**src/rtl/e0_sequencer.sv**
```systemverilog
`default_nettype none
// e0_sequencer: steps an E0 keystream core through clear/load/mix/clear/reload and then streams keystream bits.
// Revision 1.0 - initial release.
module e0_sequencer #(
  parameter int LOAD_BITS  = 128,
  parameter int MIX_CYCLES = 200
) (
  input  logic                 clk,
  input  logic                 rst,
  input  logic                 start,
  input  logic [LOAD_BITS-1:0] key_in,
  input  logic [15:0]          ks_len,
  output logic                 busy,
  output logic                 done,
  output logic                 core_clr,
  output logic                 core_load,
  output logic                 core_din,
  output logic                 core_en,
  input  logic                 core_z,
  output logic                 ks_bit,
  output logic                 ks_valid,
  input  logic                 ks_ready
);

  localparam int PW = (MIX_CYCLES > 1) ? $clog2(MIX_CYCLES) : 1;
  localparam logic [PW-1:0] LOAD_LAST     = PW'(LOAD_BITS - 1);
  localparam logic [PW-1:0] MIX_LAST      = PW'(MIX_CYCLES - 1);
  localparam logic [PW-1:0] MIX_FIRST_CAP = PW'(MIX_CYCLES - LOAD_BITS);

  typedef enum logic [2:0] {
    IDLE   = 3'd0,
    CLR1   = 3'd1,
    LOAD1  = 3'd2,
    MIX    = 3'd3,
    CLR2   = 3'd4,
    LOAD2  = 3'd5,
    STREAM = 3'd6,
    DONE   = 3'd7
  } state_t;

  state_t               state_q, state_d;
  logic [PW-1:0]        phase_q, phase_d;
  logic [LOAD_BITS-1:0] key_q, key_d;
  logic [LOAD_BITS-1:0] cap_q, cap_d;
  logic [15:0]          len_q, len_d;
  logic [15:0]          xfer_q, xfer_d;

  always_ff @(posedge clk) begin
    if (rst) begin
      state_q <= IDLE;
      phase_q <= '0;
      key_q   <= '0;
      cap_q   <= '0;
      len_q   <= '0;
      xfer_q  <= '0;
    end else begin
      state_q <= state_d;
      phase_q <= phase_d;
      key_q   <= key_d;
      cap_q   <= cap_d;
      len_q   <= len_d;
      xfer_q  <= xfer_d;
    end
  end

  always_comb begin
    state_d   = state_q;
    key_d     = key_q;
    cap_d     = cap_q;
    len_d     = len_q;
    xfer_d    = xfer_q;
    busy      = (state_q != IDLE);
    done      = 1'b0;
    core_clr  = 1'b0;
    core_load = 1'b0;
    core_din  = 1'b0;
    core_en   = 1'b0;
    ks_valid  = 1'b0;
    ks_bit    = 1'b0;

    case (state_q)
      IDLE: begin
        if (start) begin
          key_d   = key_in;
          len_d   = ks_len;
          xfer_d  = '0;
          state_d = CLR1;
        end
      end
      CLR1: begin
        core_clr = 1'b1;
        state_d  = LOAD1;
      end
      LOAD1: begin
        // Key is consumed LSB first by shifting the latched copy down.
        core_load = 1'b1;
        core_din  = key_q[0];
        key_d     = key_q >> 1;
        if (phase_q == LOAD_LAST) state_d = MIX;
      end
      MIX: begin
        core_en = 1'b1;
        if (phase_q >= MIX_FIRST_CAP) cap_d = {core_z, cap_q[LOAD_BITS-1:1]};
        if (phase_q == MIX_LAST) state_d = CLR2;
      end
      CLR2: begin
        core_clr = 1'b1;
        state_d  = LOAD2;
      end
      LOAD2: begin
        core_load = 1'b1;
        core_din  = cap_q[0];
        cap_d     = cap_q >> 1;
        xfer_d    = '0;
        if (phase_q == LOAD_LAST) state_d = (len_q == 16'd0) ? DONE : STREAM;
      end
      STREAM: begin
        ks_valid = 1'b1;
        ks_bit   = core_z;
        core_en  = ks_ready;
        if (ks_ready) begin
          xfer_d = xfer_q + 16'd1;
          if (xfer_q == len_q - 16'd1) state_d = DONE;
        end
      end
      DONE: begin
        done    = 1'b1;
        state_d = IDLE;
      end
      default: state_d = IDLE;
    endcase

    phase_d = (state_d != state_q) ? '0 : phase_q + PW'(1);
  end

endmodule
`default_nettype wire

```
**config.mk**
```make
export PLATFORM = asap7
export DESIGN_NAME = e0_sequencer
export DESIGN_NICKNAME = d
export VERILOG_FILES = /design/src/rtl/e0_sequencer.sv
export SDC_FILE = /design/constraint.sdc
export NUM_CORES = 1
export LEC_CHECK = 0
export BUFFER_PORTS_ARGS = -buffer_cell BUFx4_ASAP7_75t_R
export CORE_ASPECT_RATIO = 1.5
export CORE_MARGIN = 1
export CORE_UTILIZATION = 46
export CORNER = BC
export CTS_BUF_LIST = BUFx8_ASAP7_75t_R BUFx16f_ASAP7_75t_R
export CTS_CLUSTER_SIZE = 14
export DETAILED_ROUTE_END_ITERATION = 7
export HOLD_SLACK_MARGIN = 8.0
export PLACE_DENSITY = 0.68
export SYNTH_ARGS = -nofsm -noshare
export SYNTH_HDL_FRONTEND = slang
export SYNTH_SLANG_ARGS = --single-unit
```
**constraint.sdc**
```tcl
# times in ps, capacitances in fF
create_clock -name clk -period 270 [get_ports clk]
set_input_delay 13.5 -clock clk [delete_from_list [all_inputs] [get_ports clk]]
set_output_delay 13.5 -clock clk [all_outputs]
set_load 0.5 [all_outputs]
```
* Word level (Yosys, flattened, before mapping)
Index checks and enable logic that the tools add are counted.
** Storage, ports and cells
- Register bits after elaboration :: 299
- Input bits :: 149
- Word-level logic and storage cells :: 59
** Cells by class
- Add/subtract/negate cells :: 3
- Order comparisons :: 1
- Eq/ne operators :: 14
- Mux-type cells :: 22
- Reductions and logical operators :: 13
** Operator list (count)
- $pmux 128 s2 :: 2
- $mux 128 :: 2
- $pmux 16 s3 :: 1
- $mux 16 :: 2
- $pmux 3 s8 :: 1
- $mux 3 :: 6
- $add 16x1->16 const B :: 1
- $eq 16x16->1 :: 1
- $logic_not 16->1 :: 1
- $sub 16x1->16 const B :: 1
- $eq 3x3->1 const B :: 4
- $add 8x1->8 const B :: 1
- $eq 8x7->1 const B :: 1
- $eq 8x8->1 const B :: 1
- $ge 8x7->1 const B :: 1
- $eq 3x2->1 const B :: 2
- $mux 1 :: 6
- $ne 2x2->1 const B :: 3
- $reduce_and 2->1 :: 3
- $reduce_bool 3->1 :: 2
- $reduce_or 2->1 :: 3
- $pmux 1 s2 :: 2
- $reduce_bool 2->1 :: 2
- $eq 3x1->1 const B :: 1
- other kinds (3) :: 3

* Depth between registers and ports, before layout
Gate-level depths: netlist of the first run.
- Depth after elaboration :: 7
- Gate-level depth with buffers :: 9
- Depth with buffers taken out :: 7

* Least setup slack after synthesis of the first run
Ideal clock, no wire load.
- Path type :: register to register
- From :: register len_q[1]
- To :: register phase_q[0]
- Setup time :: 10.2 ps
- Arrival time :: 236.9 ps
- Required time :: 259.8 ps
- Path slack :: 22.9 ps
- Stages on the path, launching flop included :: 9
- Buffers on the path :: 1
- Cells stage by stage :: DFFHQNx1 -> AND4x2 -> BUFx6f -> AND3x1 -> XNOR2x2 -> AO21x1 -> OR5x1 -> OA21x2 -> OA211x2
** Between the ends
- Longest elaborated chain between the ends :: 7
- Elaborated cells between the ends (all ways) :: 10
- Classes of those cells :: 1 x add/sub; 2 x eq/ne; 5 x mux; 2 x reduce/logical
** Ends and longest elaborated chain
- start: declaration :: RTL line 45 : logic [15:0] len_q, len_d;
- start signal: assignment :: RTL line 61 : len_q <= len_d;
- $sub 16x1->16 :: RTL line 123 : if (xfer_q == len_q - 16'd1) state_d = DONE;
- $eq 16x16->1 :: RTL line 123
- $mux 3 :: RTL line 123
- $mux 3 :: RTL line 121 : if (ks_ready) begin
- $pmux 3 s8 * :: RTL line 81 : case (state_q)
- $ne 3x3->1 * :: RTL line 133 : phase_d = (state_d != state_q) ? '0 : phase_q + PW'(1);
- $reduce_or 2->1 (no line) *
- end signal: assignment :: RTL line 58 : phase_q <= phase_d;
- end: declaration :: RTL line 42 : logic [PW-1:0] phase_q, phase_d;
Every way passes the cells marked *; elsewhere a longest branch is shown, timed or not.
A chain may end at the register's enable or synchronous reset.

* Worst setup path after layout of the first run
- From :: register state_q[0]
- To :: register key_q[12]
** Between the ends
- Longest elaborated chain between the ends :: 3
- Elaborated cells between the ends (all ways) :: 6
- Classes of those cells :: 2 x eq/ne; 1 x mux; 3 x reduce/logical
** Ends and longest elaborated chain
- start: declaration :: RTL line 41 : state_t state_q, state_d;
- start signal: assignment :: RTL line 57 : state_q <= state_d;
- $eq 3x2->1 or $logic_not 3->1 (tied branches) :: RTL line 81
- $reduce_bool 2->1 (no line) or $ne 2x2->1 (tied branches)
- $reduce_and 2->1 (no line)
- end signal: assignment :: RTL line 59 : key_q <= key_d;
- end: declaration :: RTL line 43 : logic [LOAD_BITS-1:0] key_q, key_d;
Parallel ways exist; a longest one is shown, timed or not.

==> results of run 1 <==
-- sequential cells by signal (all words and copies together), names as in the netlist --
name	cells
phase_q	8
len_q	16
cap_q	128
xfer_q	16
key_q	128
state_q	3
-- critical path, stage by stage (launching register included) --
cell and delay, ps:
DFFHQNx1 48, BUFx3 23, NAND2x1 19, OR2x6 36
BUFx10 31, NAND2x1 12, BUFx2 16, OA211x2 28
AOI211x1 12
-- cell type report --
cell class	count	area share, %
multi-input combinational	851	37.7
sequential	299	33.5
timing repair buffer	666	21.3
clock buffer	25	2.91
inverter	141	2.37
tap	188	2.10
clock inverter	1	0.134
-- Yosys cell counts, types with 3 or more instances --
cell type and n:
OR2x2 4, NAND2x1 283, OR3x1 11, XNOR2x2 14
AOI21x1 3, AND2x2 22, AO21x1 7, AOI211x1 129
BUFx2 120, AND3x1 22, OR4x1 10, INVx1 141
XOR2x2 22, DFFHQNx1 299, NOR2x1 5, AND4x2 7
OA21x2 7, OR5x1 5, OA211x2 280, OAI21x1 8
AND4x1 3, BUFx3 7
-- stage by stage --
step,hold slack (ps),std cells,setup slack (ps)
2_1_floorplan,24.6,1418,22.9
3_3_place_gp,39.3,1687,19.2
3_5_place_dp,39.2,1687,15.9
4_1_cts,-19.8,2057,6.34
5_1_grt,9.51,2171,-0.232
6_report,11.7,2171,7.37
-- per-layer routing --
metal / share of wire [%] / GRT usage, % / vias to the layer above
M1: - / - / 6062
M2: 39 / 20.9 / 7958
M3: 51 / 18.5 / 612
M4: 7.6 / 1.69 / 99
M5: 2.5 / 1.84 / 0
M6: 0 / 0 / 0
M7: 0 / 0 / -
-- power by group through the flow --
| stage | clock (mW) | combinational [mW] | sequential, mW |
|---|---|---|---|
| CTS | 1.43 | 0.812 | 1.90 |
| detailed placement | 0 | 0.670 | 1.95 |
| floorplan | 0 | 0.532 | 1.94 |
| global placement | 0 | 0.669 | 1.94 |
| finish | 1.41 | 0.867 | 1.90 |
| global route | 1.48 | 0.905 | 1.90 |
-- final timing paths --
check | endpoint | start
worst max register to register | key_q[12] | state_q[0]
worst max-delay path | key_q[12] | state_q[0]
worst min register to register | key_q[86] | key_q[86]
worst min-delay path | cap_q[127] | core_z
-- cells by family after synthesis --
| logic type | count (synthesis) |
|---|---|
| buffers and inverters | 269 |
| and+or+nand+nor | 375 |
| xor gates and xnor gates | 36 |
| AOI/OAI and AO/OA | 439 |
| DFF | 299 |
-- placed cells by master (no fill, tap or decap), drive strengths merged, types with 14 or more instances in the layout --
| master | n |
|---|---|
| NAND2 | 284 |
| AND2 | 22 |
| XNOR2 | 14 |
| XOR2 | 22 |
| AND3 | 23 |
| DFFHQN | 299 |
| AOI211 | 129 |
| OA211 | 280 |
| BUF | 691 |
| INV | 141 |
-- timing repair --
action / 4_1_cts / 5_1_grt
cloned: 0 / 1
hold buffers: 345 / 113
pin swaps: 0 / 1
gates resized for setup: 0 / 2
endpoints found under the setup margin: 2 / 22
endpoints found under the hold margin: 149 / 50
==> reports/summary.txt, run 1 <==
status: finished clean
ranking of synthesized cells by area: DFFHQNx1, OA211x2, NAND2x1
share of flip-flops with an asynchronous set or reset: 0%
total length of routed M4 wires: 311 µm
GRT Util Overall: 8.86%
Routed Antenna Nets: 0
synthesized-area fraction occupied by xor and xnor cells: 2.87%
largest area contributor in the netlist: DFFHQNx1
Slew @ Worst Pin: 153 ps
Final #Nets: 2133
Area Overhead vs Synth: 29.7%
post-DP HPWL: 2.38 mm
core outline area: 432 µm²
Die Span X: 19.1 µm
Wirelength per Cell: 1.89 µm
Rel. slew slack: 52.1%
RePlAce Congestion: 0.544
Initial Util: 46.5%
post-synthesis simple-gate area fraction: 16.7%
CP Data Required Time: 325 ps
top-area cell type share of the netlist area: 43.4%
maximum VDD drop: 6.76 mV
worst skew pair latency: 70 ps
arrival time at the worst endpoint: 318 ps
clock buffer depth: 3
CTS Buf Count: 25
clock group share of total power: 33.7%
Pwr Density: 16000 nW/µm²
R2R setup slack: 7 ps
Die Y: 27.6 µm
Pleak: 164 nW
# fillers: 1885
Yosys cell types: 31
Detailed Route Iter0 Violations: 424
multi-input logic area: 98.2 µm²
main combinational cell family by area after synthesis: compound AO/OA/AOI/OAI gates
final instance area: 260 µm²
crit path time final: 263 ps
# H-tree levels: 1
Via density: 6.79
DRC: 0
compound-cell area share of the yosys netlist: 29.2%
Synthesis Warnings: 1
final setup fails: 0
register area: 87.2 µm²
dpl cell area: 219 µm²
setup TNS: 0 ps
post-synthesis sequential area ratio: 43.4%
grt ovf: 0
Min-Delay Path Depth: 6
post-synthesis adder-cell area fraction: 0%
Psw: 1.06 mW
CTS tree: done
Avg Inst Size Synth: 0.142 µm²
Int Pwr: 3.12 mW
M2 WL: 1.58 mm
Crit Path Max Fanout: 40
Final Core Density: 60.3%
fin. max-slew vios: 0
post-synthesis cell count: 1418
ant diodes: 0
wire length on M3: 2.11 mm
Clock transition at path regs: 11 ps
max_cap viols: 0
Primary FF master, synth: DFFHQNx1
Fmax achieved: 3.81 GHz
setup bufs post-CTS: 0
switching portion of total power: 25.4%
Fin. Hold Viols: 0
Setup CP Type: flip-flop to flip-flop
Rows: 94
largest net degree at the start of global routing: 88
Reg power frac: 45.5%
CP Launch Type: flip-flop
Tot Pwr: 4.18 mW
Yosys reg bits: 299
vias in the first global route: 13600
critical path endpoint category: flip-flop
1st-pass router iterations: 4
IO Pins: 157
worst r2r path cells: 8
Worst Hold Class: input port to flip-flop
port bufs: 156
full die area: 526 µm²
Syn Nets: 1567
Tcrit/Tclk final: 97.3%
routed vias: 14700
fraction of layout cells with a size suffix above 1: 53.2%
total wire length: 4.11 mm
Comb pwr share: 20.8%
clock root cell: BUFx8
Sink Count: 299
first-pass GRT wire length: 6.42 mm
Setup Skew: 6.49 ps
synthesized area: 201 µm²
(Power assumes the default switching activity.)
==> run 2: changes to the inputs <==
--- a/config.mk
+++ b/config.mk
@@ -14,6 +14,7 @@
 export CTS_CLUSTER_SIZE = 14
 export DETAILED_ROUTE_END_ITERATION = 7
 export HOLD_SLACK_MARGIN = 8.0
+export MAX_ROUTING_LAYER = M5
 export PLACE_DENSITY = 0.68
 export SYNTH_ARGS = -nofsm -noshare
 export SYNTH_HDL_FRONTEND = slang
==> reports/summary.txt, run 2 (synthesized netlist as in run 1, its figures left out) <==
status: finished clean
Pleak: 165 nW (+0.63%)
Slew @ Worst Pin: 170 ps (+16.7 ps)
Clock transition at path regs: 10 ps (about the same)
Area Overhead vs Synth: 30.0%
most frequent cells in the layout: BUFx2, DFFHQNx1, NAND2x1, OA211x2, BUFx4
Routed Antenna Nets: 0 (unchanged)
Rel. slew slack: 46.8% (-5.2 points)
CP Data Required Time: 257 ps (-69 ps)
1st-pass router iterations: 4 (unchanged)
setup TNS: 0 ps (unchanged)
CTS Buf Count: 25 (unchanged)
Initial Util: 46.5% (unchanged)
Detailed Route Iter0 Violations: 480 (+13%)
Wirelength per Cell: 1.87 µm (-0.95%)
fin. max-slew vios: 0 (unchanged)
maximum VDD drop: 7.06 mV (+4.4%)
Tcrit/Tclk final: 96.2% (-1.0 points)
first-pass GRT wire length: 6.40 mm (-0.25%)
clock root cell: BUFx8
grt ovf: 0 (unchanged)
fraction of layout cells with a size suffix above 1: 53.5% (+0.27 points)
# fillers: 1961 (+4.0%)
arrival time at the worst endpoint: 246 ps (-71 ps)
most common library cell in the layout ignoring fill and taps: BUFx2
Setup CP Type: flip-flop to output pin
Final #Nets: 2140 (+0.33%)
final setup fails: 0 (unchanged)
Sink Count: 299 (unchanged)
Rows: 94 (unchanged)
critical path endpoint category: output pin
worst skew pair latency: 72 ps (+2 ps)
biggest regs: cap_q: 128 flops, key_q: 128 flops
CP Launch Type: flip-flop
crit path time final: 260 ps (-2.81 ps)
dpl cell area: 219 µm² (+0.16%)
Die Y: 27.6 µm (unchanged)
Worst Hold Class: input port to flip-flop
Fmax achieved: 3.85 GHz (+1.1%)
Fin. Hold Viols: 0 (unchanged)
full die area: 526 µm² (unchanged)
final instance area: 261 µm² (+0.30%)
Pwr Density: 16000 nW/µm² (-0.13%)
vias in the first global route: 13800 (+1.4%)
ant diodes: 0 (unchanged)
Final Core Density: 60.5% (+0.18 points)
CTS tree: done
Setup Skew: 9.35 ps (+2.86 ps)
total wire length: 4.08 mm (-0.63%)
routed vias: 14700 (-0.43%)
GRT Util Overall: 11.5% (+2.6 points)
max_cap viols: 0 (unchanged)
Crit Path Max Fanout: 21 (-48%)
RePlAce Congestion: 0.605 (+11%)
Die Span X: 19.1 µm (unchanged)
IO Pins: 157 (unchanged)
# H-tree levels: 1 (unchanged)
largest net degree at the start of global routing: 75 (-15%)
Via density: 6.73 (-0.75%)
DRC: 0 (unchanged)
unrepaired setup endpoints after global routing: false
post-DP HPWL: 2.39 mm (+0.42%)
core outline area: 432 µm² (unchanged)
clock buffer depth: 3 (unchanged)
port bufs: 156 (unchanged)
## run 2: cell types whose count changed in the layout (fill, tap and decap cells not counted)
| cell | before | now |
|---|---|---|
| BUFx10 | 1 | 0 |
| BUFx24 | 1 | 2 |
| BUFx3 | 30 | 40 |
| BUFx4f | 1 | 0 |
| BUFx6f | 19 | 17 |
| DFFHQNx1 | 299 | 298 |
| DFFHQNx2 | 0 | 1 |
| NAND2x1 | 283 | 282 |
| NAND2x2 | 1 | 2 |
## run 2: critical path, cell delays in order, from the launching register on
cell	delay, ps
DFFHQNx2	49
BUFx3	24
OR2x6	28
BUFx6f	27
OAI22x1	16
BUFx4	21
## run 2: per-stage QoR
step | hold WS (ps) | worst slack, ps | power [mW] | std cells
2_1_floorplan | 24.6 | 22.9 | 2.47 | 1418
3_3_place_gp | 39.3 | 25.9 | 2.62 | 1689
4_1_cts | -20.1 | 2.49 | 4.15 | 2061
6_report | 9.57 | 10.2 | 4.18 | 2178
3_5_place_dp | 39.2 | 24.5 | 2.62 | 1689
5_1_grt | 8.68 | 2.10 | 4.29 | 2178
## run 2: layout make-up
type                            count  area (µm²)  share of cell area (%)
Clock buffer                       25        7.58                    2.90
Clock inverter                      1       0.350                   0.134
Inverter                          141        6.18                    2.37
Multi-Input combinational cell    851        98.3                    37.6
Sequential cell                   299        87.2                    33.4
Tap cell                          188        5.48                    2.10
Timing Repair Buffer              673        56.2                    21.5
## run 2: routing by layer
| metal | vias to the layer above | wire length [µm] | global-route usage, % |
|---|---|---|---|
| M7 | - | 0 | - |
| M6 | 0 | 0 | - |
| M5 | 0 | 97 | 1.79 |
| M4 | 88 | 280 | 1.58 |
| M3 | 586 | 2100 | 18.3 |
| M2 | 7918 | 1600 | 21.0 |
| M1 | 6076 | - | - |
## run 2: worst paths after layout
path	start	endpoint	slack, ps	cells after the start
max	state_q[1]	core_din	10	5
min	key_in[121]	key_q[121]	10	6
max reg2reg	state_q[2]	key_q[106]	12	5
min reg2reg	key_q[78]	key_q[78]	40	1
## run 2: timing repair
action	CTS	global route
endpoints found under the setup margin	2	1
pin swaps	1	0
hold endpoints to repair	149	51
cloned	1	0
hold buffers	344	114
resized for setup	1	1
setup buffers	1	3
## run 2: report_power, final
part	internal (mW)	switching [mW]	total (mW)
Sequential	1.83	0.0736	1.90
Clock	0.799	0.610	1.41
Combinational	0.495	0.378	0.872
Total	3.12	1.06	4.18
==> run 3: changes to the inputs <==
==> config.mk (replaced) <==
export PLATFORM = asap7
export DESIGN_NAME = e0_sequencer
export DESIGN_NICKNAME = d
export VERILOG_FILES = /design/src/rtl/e0_sequencer.sv
export SDC_FILE = /design/constraint.sdc
export NUM_CORES = 1
export LEC_CHECK = 0
export CORE_ASPECT_RATIO = 1.5
export CORE_MARGIN = 1
export CORE_UTILIZATION = 46
export CORNER = BC
export CTS_BUF_LIST = BUFx8_ASAP7_75t_R BUFx16f_ASAP7_75t_R
export DETAILED_ROUTE_END_ITERATION = 7
export DONT_BUFFER_PORTS = 1
export HOLD_SLACK_MARGIN = 8.0
export MAX_ROUTING_LAYER = M5
export PLACE_DENSITY = 0.65
export SYNTH_ARGS = -nofsm -noshare
export SYNTH_HDL_FRONTEND = slang
export SYNTH_SLANG_ARGS = --single-unit
==> reports/summary.txt, run 3 (synthesized netlist as in run 1, its figures left out) <==
RePlAce Congestion: 0.578 (-4.5%)
routed vias: 14600 (-0.30%)
total length of routed M4 wires: 306 µm (+9.3%)
DRC: 0 (unchanged)
ant diodes: 0 (unchanged)
worst-path cell chain: BUFx3 -> NAND2x2 -> OR2x6 -> BUFx24 -> NAND2x1 -> BUFx2 -> OA211x2 -> BUFx2 -> AOI211x1 -> BUFx2
worst r2r path cells: 10 (+5)
1st-pass router iterations: 6 (+2)
biggest regs: cap_q: 128 flops, key_q: 128 flops
Tot Pwr: 3.96 mW (-5.3%)
vias in the first global route: 12700 (-8.0%)
R2R setup slack: 0.3 ps (-12 ps)
Crit path buffers/inverters: 5 (+2)
CP Data Required Time: 326 ps (+70 ps)
worst skew pair latency: 69 ps (-3 ps)
clock buffer depth: 3 (unchanged)
Pwr Density: 15700 nW/µm² (-2.2%)
fin. max-slew vios: 0 (unchanged)
crit path time final: 270 ps (+9.90 ps)
Crit Path Max Fanout: 50 (+140%)
Wirelength per Cell: 1.90 µm (+1.3%)
post-DP HPWL: 2.23 mm (-6.8%)
GRT Util Overall: 10.9% (-0.62 points)
Setup CP Type: flip-flop to flip-flop
Tcrit/Tclk final: 99.9% (+3.7 points)
status: finished clean
most common library cell in the layout ignoring fill and taps: BUFx2
Detailed Route Iter0 Violations: 485 (+1.0%)
Clock transition at path regs: 16 ps (+5 ps)
full die area: 526 µm² (unchanged)
largest net degree at the start of global routing: 106 (+41%)
slowest CP cell: DFFHQNx2
clock root cell: BUFx8
biggest cell delay along the critical path: 50 ps (about the same)
Final Core Density: 58.6% (-1.9 points)
M2 WL: 1.61 mm (+0.25%)
Worst Hold Class: input port to flip-flop
Rel. slew slack: 48.1% (+1.3 points)
first-pass GRT wire length: 6.01 mm (-6.1%)
reg2reg end: key_q[88]
Setup Skew: 9.57 ps (+0.215 ps)
fraction of layout cells with a size suffix above 1: 52.7% (-0.77 points)
Crit. path cell count: 10 (+5)
most frequent cells in the layout: BUFx2, DFFHQNx1, NAND2x1, OA211x2, INVx1
CP Launch Type: flip-flop
Area Overhead vs Synth: 25.9%
IO Pins: 157 (unchanged)
most frequent CP cell: BUFx2
Rows: 94 (unchanged)
reg2reg start: state_q[0]
Fin. Hold Viols: 0 (unchanged)
CTS Buf Count: 16 (-36%)
Die Y: 27.6 µm (unchanged)
delay-heaviest family, CP: buffers and inverters
critical path endpoint category: flip-flop
Via density: 6.78 (+0.72%)
arrival time at the worst endpoint: 326 ps (+79 ps)
Final #Nets: 2108 (-1.5%)
port bufs: 0 (-100%)
total wire length: 4.09 mm (+0.29%)
# H-tree levels: 1 (unchanged)
setup TNS: 0 ps (unchanged)
wire length on M3: 2.08 mm (-0.86%)
max_cap viols: 0 (unchanged)
Pleak: 156 nW (-5.1%)
Initial Util: 46.5% (unchanged)
crit path capture: key_q[88]
CTS tree: done
Sink Count: 299 (unchanged)
core outline area: 432 µm² (unchanged)
grt ovf: 0 (unchanged)
Fmax achieved: 3.71 GHz (-3.7%)
CP startpoint: state_q[0]
final setup fails: 0 (unchanged)
uppermost routed layer: M5
maximum VDD drop: 6.89 mV (-2.4%)
Routed Antenna Nets: 0 (unchanged)
Slew @ Worst Pin: 166 ps (-4.08 ps)
Die Span X: 19.1 µm (unchanged)
==> run 3: layout make-up <==
class                   count  area, µm²
fillers                  1942        179
inverters                 141       6.18
well taps                 188       5.48
repair buffers            649       49.7
clock buffers              17       5.02
clock inverters            10      0.889
flip-flops and latches    299       87.2
multi-input cells         852       98.4
==> run 3: timing repair <==
item	in CTS	in global routing
setup endpoints to repair	0	40
hold endpoints to repair	160	107
setup buffers	0	1
hold buffers	313	294
==> run 3: worst min path at each step <==
stage / cells past startpoint / startpoint / slack, ps / to
after floorplan: 1 / ks_len[0] / 25 / len_q[0]
after global placement: 1 / rst / 21 / key_q[41]
after detailed placement: 1 / rst / 20 / key_q[38]
after CTS: 3 / key_in[107] / -37 / key_q[107]
after global routing: 7 / key_in[35] / 7 / key_q[35]
final: 7 / key_in[35] / 11 / key_q[35]
==> run 3: power breakdown <==
part           leakage [nW]  internal (mW)  switching (mW)  total [mW]
clock network          5.50          0.543           0.587        1.13
logic                   102          0.532           0.403       0.934
registers              48.7           1.82          0.0761        1.89
==> run 3: through the flow <==
step / hold slack, ps / worst slack, ps / instances / area (µm²)
2_1_floorplan: 24.6 / 22.9 / 1418 / 201
3_3_place_gp: 21.3 / 22.7 / 1518 / 202
3_5_place_dp: 20.2 / 22.0 / 1518 / 202
4_1_cts: -36.9 / 2.70 / 1858 / 231
5_1_grt: 7.31 / -4.44 / 2156 / 253
6_report: 11.0 / 0.283 / 2156 / 253
==> run 3: metal layers <==
layer  vias up  global-route usage (%)
M5           0                    2.13
M7           -                       -
M6           0                       -
M4          84                    1.53
M2        7826                    20.0
M1        6023                       -
M3         691                    16.8
==> run 3: worst register-to-register path, stage by stage, from the launching register on <==
cell      delay (ps)
DFFHQNx2          50
BUFx3             25
NAND2x2           17
OR2x6             26
BUFx24            28
NAND2x1           27
BUFx2             16
OA211x2           26
BUFx2             15
AOI211x1          10
BUFx2             19
